<file path="config.mk">
export PLATFORM = ihp-sg13g2
export DESIGN_NAME = mem_access_stage_flat
export DESIGN_NICKNAME = d
export VERILOG_FILES = /design/src/rtl/mem_access_stage_if.sv /design/src/rtl/mem_access_stage.sv /design/src/flat_wrapper.sv
export SDC_FILE = /design/constraint.sdc
export NUM_CORES = 1
export LEC_CHECK = 0
export BUFFER_PORTS_ARGS = -buffer_cell sg13g2_buf_2
export CAP_MARGIN = 25
export CORE_MARGIN = 20
export CORE_UTILIZATION = 55
export CTS_CLUSTER_SIZE = 5
export DETAILED_ROUTE_END_ITERATION = 16
export PLACE_DENSITY = 0.86
export SETUP_SLACK_MARGIN = 0.5
export SLEW_MARGIN = 10
export SYNTH_ARGS = -nofsm -noshare
export SYNTH_HDL_FRONTEND = slang
export SYNTH_SLANG_ARGS = --single-unit
</file>
<file path="constraint.sdc">
create_clock -name clk -period 2.7 [get_ports clk]
set_clock_uncertainty 0.2 [all_clocks]
set_input_delay 0.27 -clock clk [delete_from_list [all_inputs] [get_ports clk]]
set_output_delay 0.27 -clock clk [all_outputs]
set_load 0.01 [all_outputs]
</file>
<file path="src/rtl/mem_access_stage_if.sv">
// Data-memory bus between the MEM stage (master) and the data memory (slave).
interface mem_access_stage_if;
  logic        dmem_req_out;
  logic        dmem_we_out;
  logic [31:0] dmem_addr_out;
  logic [31:0] dmem_wdata_out;
  logic [3:0]  dmem_be_out;
  logic        dmem_ready_in;
  logic [31:0] dmem_rdata_in;

  modport master (
    output dmem_req_out, dmem_we_out, dmem_addr_out, dmem_wdata_out, dmem_be_out,
    input  dmem_ready_in, dmem_rdata_in
  );

  modport slave (
    input  dmem_req_out, dmem_we_out, dmem_addr_out, dmem_wdata_out, dmem_be_out,
    output dmem_ready_in, dmem_rdata_in
  );
endinterface

</file>
<file path="src/rtl/mem_access_stage.sv">
// RV32I MEM stage: sized load/store over a req/ready data bus, stalls upstream
// while an access is outstanding, and registers the MEM/WB results.
module mem_access_stage (
  input  logic                      clk,
  input  logic                      rst,
  input  logic [31:0]               alu_result_in,
  input  logic [31:0]               rs2_data_in,
  input  logic [4:0]                rd_in,
  input  logic                      reg_write_in,
  input  logic                      mem_write_in,
  input  logic                      mem_read_in,
  input  logic                      mem_to_reg_in,
  input  logic [2:0]                funct3_in,
  output logic                      stall_out,
  mem_access_stage_if.master        dmem,
  output logic [31:0]               wb_alu_result_out,
  output logic [31:0]               wb_mem_data_out,
  output logic [4:0]                wb_rd_out,
  output logic                      wb_reg_write_out,
  output logic                      wb_mem_to_reg_out,
  output logic                      mem_err_out
);

  localparam int unsigned DW = 32;
  localparam int unsigned RW = 5;
  localparam int unsigned BW = DW / 8;

  typedef enum logic [1:0] {IDLE, ACCESS, DONE} state_t;

  state_t          state_q, state_d;
  logic            req_q, req_d;
  logic            we_q, we_d;
  logic [DW-1:0]   addr_q, addr_d;
  logic [DW-1:0]   wdata_q, wdata_d;
  logic [BW-1:0]   be_q, be_d;
  logic [DW-1:0]   load_q, load_d;
  logic [DW-1:0]   wb_alu_q, wb_alu_d;
  logic [DW-1:0]   wb_data_q, wb_data_d;
  logic [RW-1:0]   wb_rd_q, wb_rd_d;
  logic            wb_rw_q, wb_rw_d;
  logic            wb_m2r_q, wb_m2r_d;
  logic            err_q, err_d;

  logic            mem_op;
  logic            is_store;
  logic            illegal;
  logic [BW-1:0]   lane_be;
  logic [DW-1:0]   lane_wdata;
  logic [7:0]      byte_sel;
  logic [15:0]     half_sel;
  logic [DW-1:0]   load_ext;

  // Access decode: legality, store lane steering and load extraction.
  always_comb begin
    mem_op     = mem_read_in | mem_write_in;
    is_store   = mem_write_in;
    illegal    = 1'b0;
    lane_be    = {BW{1'b1}};
    lane_wdata = '0;
    byte_sel   = 8'h00;
    half_sel   = 16'h0000;
    load_ext   = dmem.dmem_rdata_in;

    case (funct3_in)
      3'b000, 3'b100: illegal = 1'b0;
      3'b001, 3'b101: illegal = alu_result_in[0];
      3'b010:         illegal = (alu_result_in[1:0] != 2'b00);
      default:        illegal = 1'b1;
    endcase

    if (is_store) begin
      case (funct3_in[1:0])
        2'b00: begin
          lane_be    = BW'(4'b0001 << alu_result_in[1:0]);
          lane_wdata = {4{rs2_data_in[7:0]}};
        end
        2'b01: begin
          lane_be    = alu_result_in[1] ? 4'b1100 : 4'b0011;
          lane_wdata = {2{rs2_data_in[15:0]}};
        end
        default: begin
          lane_be    = {BW{1'b1}};
          lane_wdata = rs2_data_in;
        end
      endcase
    end

    case (alu_result_in[1:0])
      2'b00:   byte_sel = dmem.dmem_rdata_in[7:0];
      2'b01:   byte_sel = dmem.dmem_rdata_in[15:8];
      2'b10:   byte_sel = dmem.dmem_rdata_in[23:16];
      default: byte_sel = dmem.dmem_rdata_in[31:24];
    endcase
    half_sel = alu_result_in[1] ? dmem.dmem_rdata_in[31:16] : dmem.dmem_rdata_in[15:0];

    case (funct3_in)
      3'b000:  load_ext = {{24{byte_sel[7]}}, byte_sel};
      3'b100:  load_ext = {24'h000000, byte_sel};
      3'b001:  load_ext = {{16{half_sel[15]}}, half_sel};
      3'b101:  load_ext = {16'h0000, half_sel};
      default: load_ext = dmem.dmem_rdata_in;
    endcase
  end

  // Next-state, bus and MEM/WB logic; default is hold bus, bubble MEM/WB.
  always_comb begin
    state_d   = state_q;
    req_d     = req_q;
    we_d      = we_q;
    addr_d    = addr_q;
    wdata_d   = wdata_q;
    be_d      = be_q;
    load_d    = load_q;
    wb_alu_d  = '0;
    wb_data_d = '0;
    wb_rd_d   = '0;
    wb_rw_d   = 1'b0;
    wb_m2r_d  = 1'b0;
    err_d     = 1'b0;
    stall_out = 1'b0;

    case (state_q)
      IDLE: begin
        if (!mem_op) begin
          wb_alu_d = alu_result_in;
          wb_rd_d  = rd_in;
          wb_rw_d  = reg_write_in & (rd_in != 5'd0);
          wb_m2r_d = mem_to_reg_in;
        end else if (illegal) begin
          err_d = 1'b1;
        end else begin
          stall_out = 1'b1;
          req_d     = 1'b1;
          we_d      = is_store;
          addr_d    = {alu_result_in[31:2], 2'b00};
          wdata_d   = lane_wdata;
          be_d      = lane_be;
          state_d   = ACCESS;
        end
      end
      ACCESS: begin
        stall_out = 1'b1;
        if (req_q && dmem.dmem_ready_in) begin
          req_d   = 1'b0;
          load_d  = is_store ? '0 : load_ext;
          state_d = DONE;
        end
      end
      DONE: begin
        wb_alu_d  = alu_result_in;
        wb_data_d = load_q;
        wb_rd_d   = rd_in;
        wb_rw_d   = reg_write_in & (rd_in != 5'd0);
        wb_m2r_d  = mem_to_reg_in;
        state_d   = IDLE;
      end
      default: state_d = IDLE;
    endcase
  end

  // State and output registers with synchronous reset.
  always_ff @(posedge clk) begin
    if (rst) begin
      state_q   <= IDLE;
      req_q     <= 1'b0;
      we_q      <= 1'b0;
      addr_q    <= '0;
      wdata_q   <= '0;
      be_q      <= '0;
      load_q    <= '0;
      wb_alu_q  <= '0;
      wb_data_q <= '0;
      wb_rd_q   <= '0;
      wb_rw_q   <= 1'b0;
      wb_m2r_q  <= 1'b0;
      err_q     <= 1'b0;
    end else begin
      state_q   <= state_d;
      req_q     <= req_d;
      we_q      <= we_d;
      addr_q    <= addr_d;
      wdata_q   <= wdata_d;
      be_q      <= be_d;
      load_q    <= load_d;
      wb_alu_q  <= wb_alu_d;
      wb_data_q <= wb_data_d;
      wb_rd_q   <= wb_rd_d;
      wb_rw_q   <= wb_rw_d;
      wb_m2r_q  <= wb_m2r_d;
      err_q     <= err_d;
    end
  end

  assign dmem.dmem_req_out   = req_q;
  assign dmem.dmem_we_out    = we_q;
  assign dmem.dmem_addr_out  = addr_q;
  assign dmem.dmem_wdata_out = wdata_q;
  assign dmem.dmem_be_out    = be_q;

  assign wb_alu_result_out = wb_alu_q;
  assign wb_mem_data_out   = wb_data_q;
  assign wb_rd_out         = wb_rd_q;
  assign wb_reg_write_out  = wb_rw_q;
  assign wb_mem_to_reg_out = wb_m2r_q;
  assign mem_err_out       = err_q;

endmodule
</file>
<file path="src/flat_wrapper.sv">
// flat-port wrapper written by rule: the top's interface ports become plain ports
module mem_access_stage_flat 
  (clk, rst, alu_result_in, rs2_data_in, rd_in, reg_write_in, mem_write_in, mem_read_in, mem_to_reg_in, funct3_in, stall_out, wb_alu_result_out, wb_mem_data_out, wb_rd_out, wb_reg_write_out, wb_mem_to_reg_out, mem_err_out, dmem_dmem_req_out, dmem_dmem_we_out, dmem_dmem_addr_out, dmem_dmem_wdata_out, dmem_dmem_be_out, dmem_dmem_ready_in, dmem_dmem_rdata_in);
  mem_access_stage_if dmem_i ();
  input  logic clk;
  input  logic rst;
  input  logic [31:0] alu_result_in;
  input  logic [31:0] rs2_data_in;
  input  logic [4:0] rd_in;
  input  logic reg_write_in;
  input  logic mem_write_in;
  input  logic mem_read_in;
  input  logic mem_to_reg_in;
  input  logic [2:0] funct3_in;
  output logic stall_out;
  output logic [31:0] wb_alu_result_out;
  output logic [31:0] wb_mem_data_out;
  output logic [4:0] wb_rd_out;
  output logic wb_reg_write_out;
  output logic wb_mem_to_reg_out;
  output logic mem_err_out;
  output wire logic [$bits(dmem_i.dmem_req_out)-1:0] dmem_dmem_req_out;
  output wire logic [$bits(dmem_i.dmem_we_out)-1:0] dmem_dmem_we_out;
  output wire logic [$bits(dmem_i.dmem_addr_out)-1:0] dmem_dmem_addr_out;
  output wire logic [$bits(dmem_i.dmem_wdata_out)-1:0] dmem_dmem_wdata_out;
  output wire logic [$bits(dmem_i.dmem_be_out)-1:0] dmem_dmem_be_out;
  input wire logic [$bits(dmem_i.dmem_ready_in)-1:0] dmem_dmem_ready_in;
  input wire logic [$bits(dmem_i.dmem_rdata_in)-1:0] dmem_dmem_rdata_in;
  assign dmem_dmem_req_out = dmem_i.dmem_req_out;
  assign dmem_dmem_we_out = dmem_i.dmem_we_out;
  assign dmem_dmem_addr_out = dmem_i.dmem_addr_out;
  assign dmem_dmem_wdata_out = dmem_i.dmem_wdata_out;
  assign dmem_dmem_be_out = dmem_i.dmem_be_out;
  assign dmem_i.dmem_ready_in = dmem_dmem_ready_in;
  assign dmem_i.dmem_rdata_in = dmem_dmem_rdata_in;
  mem_access_stage u_core (.clk(clk), .rst(rst), .alu_result_in(alu_result_in), .rs2_data_in(rs2_data_in), .rd_in(rd_in), .reg_write_in(reg_write_in), .mem_write_in(mem_write_in), .mem_read_in(mem_read_in), .mem_to_reg_in(mem_to_reg_in), .funct3_in(funct3_in), .stall_out(stall_out), .dmem(dmem_i), .wb_alu_result_out(wb_alu_result_out), .wb_mem_data_out(wb_mem_data_out), .wb_rd_out(wb_rd_out), .wb_reg_write_out(wb_reg_write_out), .wb_mem_to_reg_out(wb_mem_to_reg_out), .mem_err_out(mem_err_out));
endmodule
</file>
==> results of run 1 <==
==> repair_timing <==
action                                 4_1_cts  5_1_grt
hold buffers                               103        1
setup buffers                                0        0
endpoints found under the hold margin      126        1
==> cells by family after synthesis <==
group                  share of synthesized area
AOI/OAI and AO/OA                          0.138
buffers and inverters                     0.0675
DFF                                        0.596
muxes                                     0.0522
other                                    0.00102
and+or+nand+nor                            0.145
==> routing by layer <==
metal	share of wire	up-vias
Metal1	-	3742
Metal2	0.55	3775
Metal3	0.37	476
Metal4	0.078	2
Metal5	0.00032	-
==> path summary, 6_finish.rpt <==
path / end / slack [ns] / cells past startpoint
min: u_core.dmem.dmem_wdata_out[21]$_SDFFE_PP0P_ / 0.02 / 4
min reg2reg: u_core.wb_mem_data_out[4]$_SDFF_PP0_ / 0.08 / 1
max reg2reg: u_core.load_q[17]$_SDFFE_PP0P_ / 0.68 / 6
max: u_core.wb_reg_write_out$_SDFF_PP0_ / 0.65 / 8
==> area by class of cell <==
cell class,instances,area share
inverters,38,0.00989
tie cells,176,0.0611
clock buffers,49,0.0719
clock inverters,14,0.00364
multi-input cells,460,0.229
repair buffers,431,0.217
flip-flops and latches,174,0.408
==> cell usage after synthesis <==
cell type / n / area, um2
tielo: 1 / 7.26
or2_1: 3 / 27.2
and3_1: 9 / 114
a22oi_1: 24 / 260
nand2b_1: 6 / 54.4
buf_2: 25 / 227
o21ai_1: 77 / 699
nor3_1: 9 / 81.6
nor3_2: 2 / 32.7
and2_1: 72 / 653
nor4_1: 2 / 21.8
buf_16: 3 / 136
nor2_2: 2 / 21.8
a21oi_1: 47 / 426
nand2_1: 40 / 290
buf_4: 3 / 43.5
nand3_1: 67 / 608
or4_1: 1 / 14.5
buf_1: 42 / 305
inv_1: 38 / 207
mux4_1: 1 / 38.1
buf_8: 2 / 47.2
a21o_1: 10 / 127
dfrbpq_1: 174 / 8520
tiehi: 1 / 7.26
nor2b_1: 11 / 99.8
nand4_1: 1 / 10.9
nor2_1: 5 / 36.3
mux2_1: 39 / 708
a221oi_1: 32 / 464
==> power by group through the flow <==
| stage | logic [mW] | clock network [mW] | registers [mW] |
|---|---|---|---|
| floorplan | 0.247 | 0 | 3.66 |
| global placement | 0.425 | 0 | 3.65 |
| detailed placement | 0.434 | 0 | 3.65 |
| CTS | 0.529 | 2.63 | 3.62 |
| global route | 0.610 | 2.78 | 3.62 |
| finish | 0.569 | 2.66 | 3.62 |
==> worst max-delay path, stage by stage <==
cell           delay (ns)
dlygate4sd3_1        0.37
buf_2                0.12
buf_1                0.15
nor3_2               0.25
buf_1                0.23
buf_1                0.20
and3_1               0.16
dlygate4sd3_1        0.37
==> sequential cells by signal, summed over array words and instances, names as in the netlist <==
| register | cells |
|---|---|
| u_core.wb_mem_to_reg_out | 1 |
| u_core.dmem.dmem_we_out | 1 |
| u_core.mem_err_out | 1 |
| u_core.dmem.dmem_req_out | 1 |
| u_core.wb_rd_out | 5 |
| u_core.wb_mem_data_out | 32 |
| u_core.dmem.dmem_wdata_out | 32 |
| u_core.wb_alu_result_out | 32 |
| u_core.wb_reg_write_out | 1 |
| u_core.load_q | 32 |
| u_core.dmem.dmem_addr_out | 30 |
| u_core.dmem.dmem_be_out | 4 |
| u_core.state_q | 2 |
==> per-stage QoR <==
step	instance area [um2]	cells	power, mW	hold WS (ns)	worst slack (ns)
2_1_floorplan	15600	923	3.90	0.0541	1.26
3_3_place_gp	17600	1175	4.07	0.0590	0.801
3_5_place_dp	17600	1175	4.08	0.0622	0.766
4_1_cts	20900	1341	6.78	0.00684	0.673
5_1_grt	20900	1342	7.02	0.0310	0.547
6_report	20900	1342	6.85	0.0209	0.646
==> impl_metrics.json, run 1 <==
{
  "cp-end-kind": "flop",
  "tightest_slew_ns": 0.620,
  "overflow": 0,
  "clock_latency_ns": 0.37,
  "clock_path_buffers": 3,
  "antenna_cells": 0,
  "ys_seq_area_frac": 0.596,
  "syn_area_per_cell_um2": 19.1,
  "viasPerCell": 5.96,
  "ir_drop_mv": 6.48,
  "netSwitchingFraction": 0.179,
  "metal3WireLength_um": 16100,
  "synth_area_um2": 14300,
  "wl_per_cell_um": 32.1,
  "ios": 254,
  "dr.pass1.iters": 5,
  "rsz0062_at_grt": "false",
  "fmax_mhz": 487,
  "finalCritPeriodShare": 0.761,
  "drc": 0,
  "start_kind": "input pin",
  "drive_gt1_frac": 0.227,
  "design.core.area_um2": 24900,
  "clock-sinks": 174,
  "antenna_left": 0,
  "violations": "fanout limit",
  "relSlewSlack": 0.753,
  "hpwlAfterDp_um": 27200,
  "metal2_length_um": 23600,
  "min_path_type": "input pin to flop",
  "grt_max_degree": 17,
  "place.gp.congestion": 0.585,
  "die_area_um2": 40500,
  "final_util": 0.839,
  "use_metal4": 0.0145,
  "area_growth_syn_to_layout_pct": 46.3,
  "p_sw_mw": 1.22,
  "critPathRequiredTime_ns": 2.75,
  "num_vias": 7995,
  "intPower_mw": 5.63,
  "p_comb_frac": 0.083,
  "htreeDepth": 5,
  "rr_startpoint": "u_core.state_q[0]$_SDFFE_PP0P_",
  "first_global_vias": 7932,
  "crit_fanout": 8,
  "routed_wl_um": 43100,
  "dr_wl_metal4_um": 3370,
  "grt_pass1_wl_um": 62600,
  "antenna_found_initial": 0,
  "grt.metal3_usage": 0.182,
  "setup_tns_ns": 0,
  "taps": 0,
  "cts_resized": 0,
  "use_metal2": 0.389,
  "p_leak_nw": 450,
  "ys_types": 30,
  "status": "finished, violations left",
  "crit_arrival_ns": 2.10,
  "cap_violations": 0,
  "drv_fanout": 1,
  "cts-buffers-inserted": 49,
  "pwr-share-seq": 0.529,
  "die-height_um": 201,
  "grt_usage": 0.140,
  "crit_type": "input pin to flop",
  "final_nets": 1441,
  "io_buffers": 251,
  "clk_pin_slew_ns": 0.03,
  "rows": 41,
  "setup_viol": 0,
  "slew_violations": 0,
  "period_minus_slack_ns": 2.05,
  "start_util": 0.574,
  "postSynthCellCount": 749,
  "drt_iter0_drc": 754,
  "final_common_cell": "buf_2",
  "multi_input_area_um2": 4790,
  "fp.dieW_um": 201,
  "cts_tree": "done",
  "seq_area_um2": 8520,
  "clock-root-buffer": "buf_8",
  "num-fill-cells": 799,
  "ys_ff_latch": 174,
  "ys_warn_count": 1,
  "p_clk_frac": 0.388,
  "final_cell_mix": "252 x buf_2, 174 x dfrbpq_1, 174 x tiehi, 104 x dlygate4sd3_1, 77 x o21ai_1",
  "cp-startpoint": "rst",
  "hold_viol": 0,
  "powerDensity_nw_per_um2": 328,
  "holdCritStartpoint": "rs2_data_in[21]",
  "grt_busiest_layer": "Metal2"
}
(Power assumes the default switching activity.)
==> inputs of run 2 (changes only) <==
Settings changed: CORE_UTILIZATION 55 to 47, PLACE_DENSITY 0.86 to 0.78.
Clock period 2.7 ns to 1.7 ns, I/O delays scaled along.
==> impl_metrics.json, run 2 (same netlist as run 1, synthesis figures left out) <==
{
  "status": "finished, violations left",
  "violations": "hold timing, fanout limit",
  "place_area_um2": 17900,
  "cts-buffers-inserted": 49,
  "ff2ff_setup_slack_ns": 0.43,
  "setup_tns_ns": 0,
  "tightest_slew_ns": 0.243,
  "hold_viol": 1,
  "clock_latency_ns": 0.37,
  "cpPeakStageDelay_ns": 0.19,
  "grt_pass1_wl_um": 59200,
  "place_ws_ns": 0.154,
  "hold_path_depth": 4,
  "crit_type": "flop to flop",
  "overflow": 0,
  "die_area_um2": 46000,
  "start_kind": "flop",
  "drive_gt1_frac": 0.280,
  "slew_violations": 0,
  "fp.dieW_um": 214,
  "final_nets": 1501,
  "hpwlAfterDp_um": 28600,
  "cts_tree": "done",
  "period_minus_slack_ns": 1.27,
  "drt_iter0_drc": 617,
  "setup_viol": 0,
  "io_buffers": 251,
  "worstRegToRegCells": 7,
  "final_cell_mix": "274 x buf_2, 174 x tiehi, 171 x dfrbpq_1, 110 x dlygate4sd3_1, 77 x o21ai_1",
  "finalCritPeriodShare": 0.745,
  "hold_ws_ns": -0.0292,
  "rsz0062_at_grt": "true",
  "crit_fanout": 8,
  "min_path_type": "input pin to flop",
  "final_common_cell": "buf_2",
  "dr.pass1.iters": 5,
  "clock-sinks": 174,
  "ir_drop_mv": 7.34,
  "place.gp.congestion": 0.547,
  "crit_top_cell": "buf_8",
  "wl_per_cell_um": 30.1,
  "first_global_vias": 7695,
  "metal3WireLength_um": 16700,
  "antenna_left": 0,
  "drc": 0,
  "rows": 45,
  "clock-root-buffer": "buf_8",
  "crit_chain": "buf_8 > buf_8 > a21o_1 > o21ai_1 > buf_8 > buf_8 > o21ai_1",
  "cp-end-kind": "flop",
  "design.core.area_um2": 29600,
  "layout_setup_ws_ns": 0.433,
  "routed_wl_um": 42200,
  "powerDensity_nw_per_um2": 493,
  "viasPerCell": 5.66,
  "holdCritStartpoint": "dmem_dmem_ready_in",
  "drv_fanout": 1,
  "num_vias": 7933,
  "r2r_end": "u_core.dmem.dmem_wdata_out[24]$_SDFFE_PP0P_",
  "metal2_length_um": 23200,
  "grt_max_degree": 17,
  "start_util": 0.484,
  "cts_hold_buf": 111,
  "cp-startpoint": "u_core.state_q[0]$_SDFFE_PP0P_",
  "antenna_found_initial": 0,
  "grt_usage": 0.115,
  "cap_violations": 0,
  "area_growth_syn_to_layout_pct": 56.8,
  "total_power_mw": 11.0,
  "critPathRequiredTime_ns": 1.75,
  "p_leak_nw": 662,
  "dr_wl_metal4_um": 2190,
  "endpoint": "u_core.dmem.dmem_wdata_out[24]$_SDFFE_PP0P_",
  "rr_startpoint": "u_core.state_q[0]$_SDFFE_PP0P_",
  "clk_pin_slew_ns": 0.03,
  "crit_arrival_ns": 1.31,
  "fin_area_um2": 22400,
  "die-height_um": 214,
  "htreeDepth": 5,
  "antenna_cells": 0,
  "relSlewSlack": 0.903,
  "ios": 254,
  "fmax_mhz": 789,
  "slowest_stage": "dfrbpq_2",
  "clock_path_buffers": 3,
  "taps": 0
}
==> run 2: how the worst min path moves through the flow <==
stage                                                 endpoint  slack [ns]
after CTS                       u_core.state_q[0]$_SDFFE_PP0P_       -0.06
after floorplan           u_core.wb_mem_data_out[7]$_SDFF_PP0_        0.05
after detailed placement  u_core.wb_mem_data_out[4]$_SDFF_PP0_        0.06
final                           u_core.state_q[0]$_SDFFE_PP0P_       -0.03
after global placement    u_core.wb_mem_data_out[1]$_SDFF_PP0_        0.06
after global routing            u_core.state_q[0]$_SDFFE_PP0P_       -0.03
==> run 2: repair_timing <==
item / 4_1_cts / 5_1_grt
pin swaps: 7 / 65
gates resized for setup: 59 / 77
setup buffers: 17 / 13
endpoints found under the hold margin: 138 / 1
endpoints found under the setup margin: 141 / 109
gates cloned: 0 / 0
==> run 2: final cells by class <==
type	instances	area (um2)
sequential	174	8530
fill	1155	7150
timing repair buffer	491	5970
multi-input combinational	460	4850
clock buffer	49	1500
tie	176	1280
inverter	38	209
clock inverter	14	76.2
==> run 2: metal layers <==
layer | global-route usage | part of all wire
Metal2 | 0.313 | 0.55
Metal3 | 0.159 | 0.40
Metal4 | 0.00700 | 0.052
Metal5 | 0.00168 | 0.0041
==> run 2: where the power goes <==
group	internal [mW]	total, mW	switching (mW)
Combinational	0.569	1.09	0.516
Sequential	5.71	5.75	0.0428
Clock	2.82	4.20	1.39
Total	9.09	11.0	1.94
==> run 2: through the flow <==
stage	hold WS (ns)	util	std cells
4_1_cts	-0.0559	0.733	1389
2_1_floorplan	0.0541	-	923
6_report	-0.0292	0.758	1402
3_5_place_dp	0.0610	0.605	1198
3_3_place_gp	0.0620	0.604	1197
5_1_grt	-0.0282	0.758	1402
==> run 2: worst max-delay path: cells and delay by family, from the launching register on <==
kind	cells	cell delay, ns
AOI/OAI and AO/OA	3	0.36
buffers and inverters	4	0.39
DFF	1	0.19
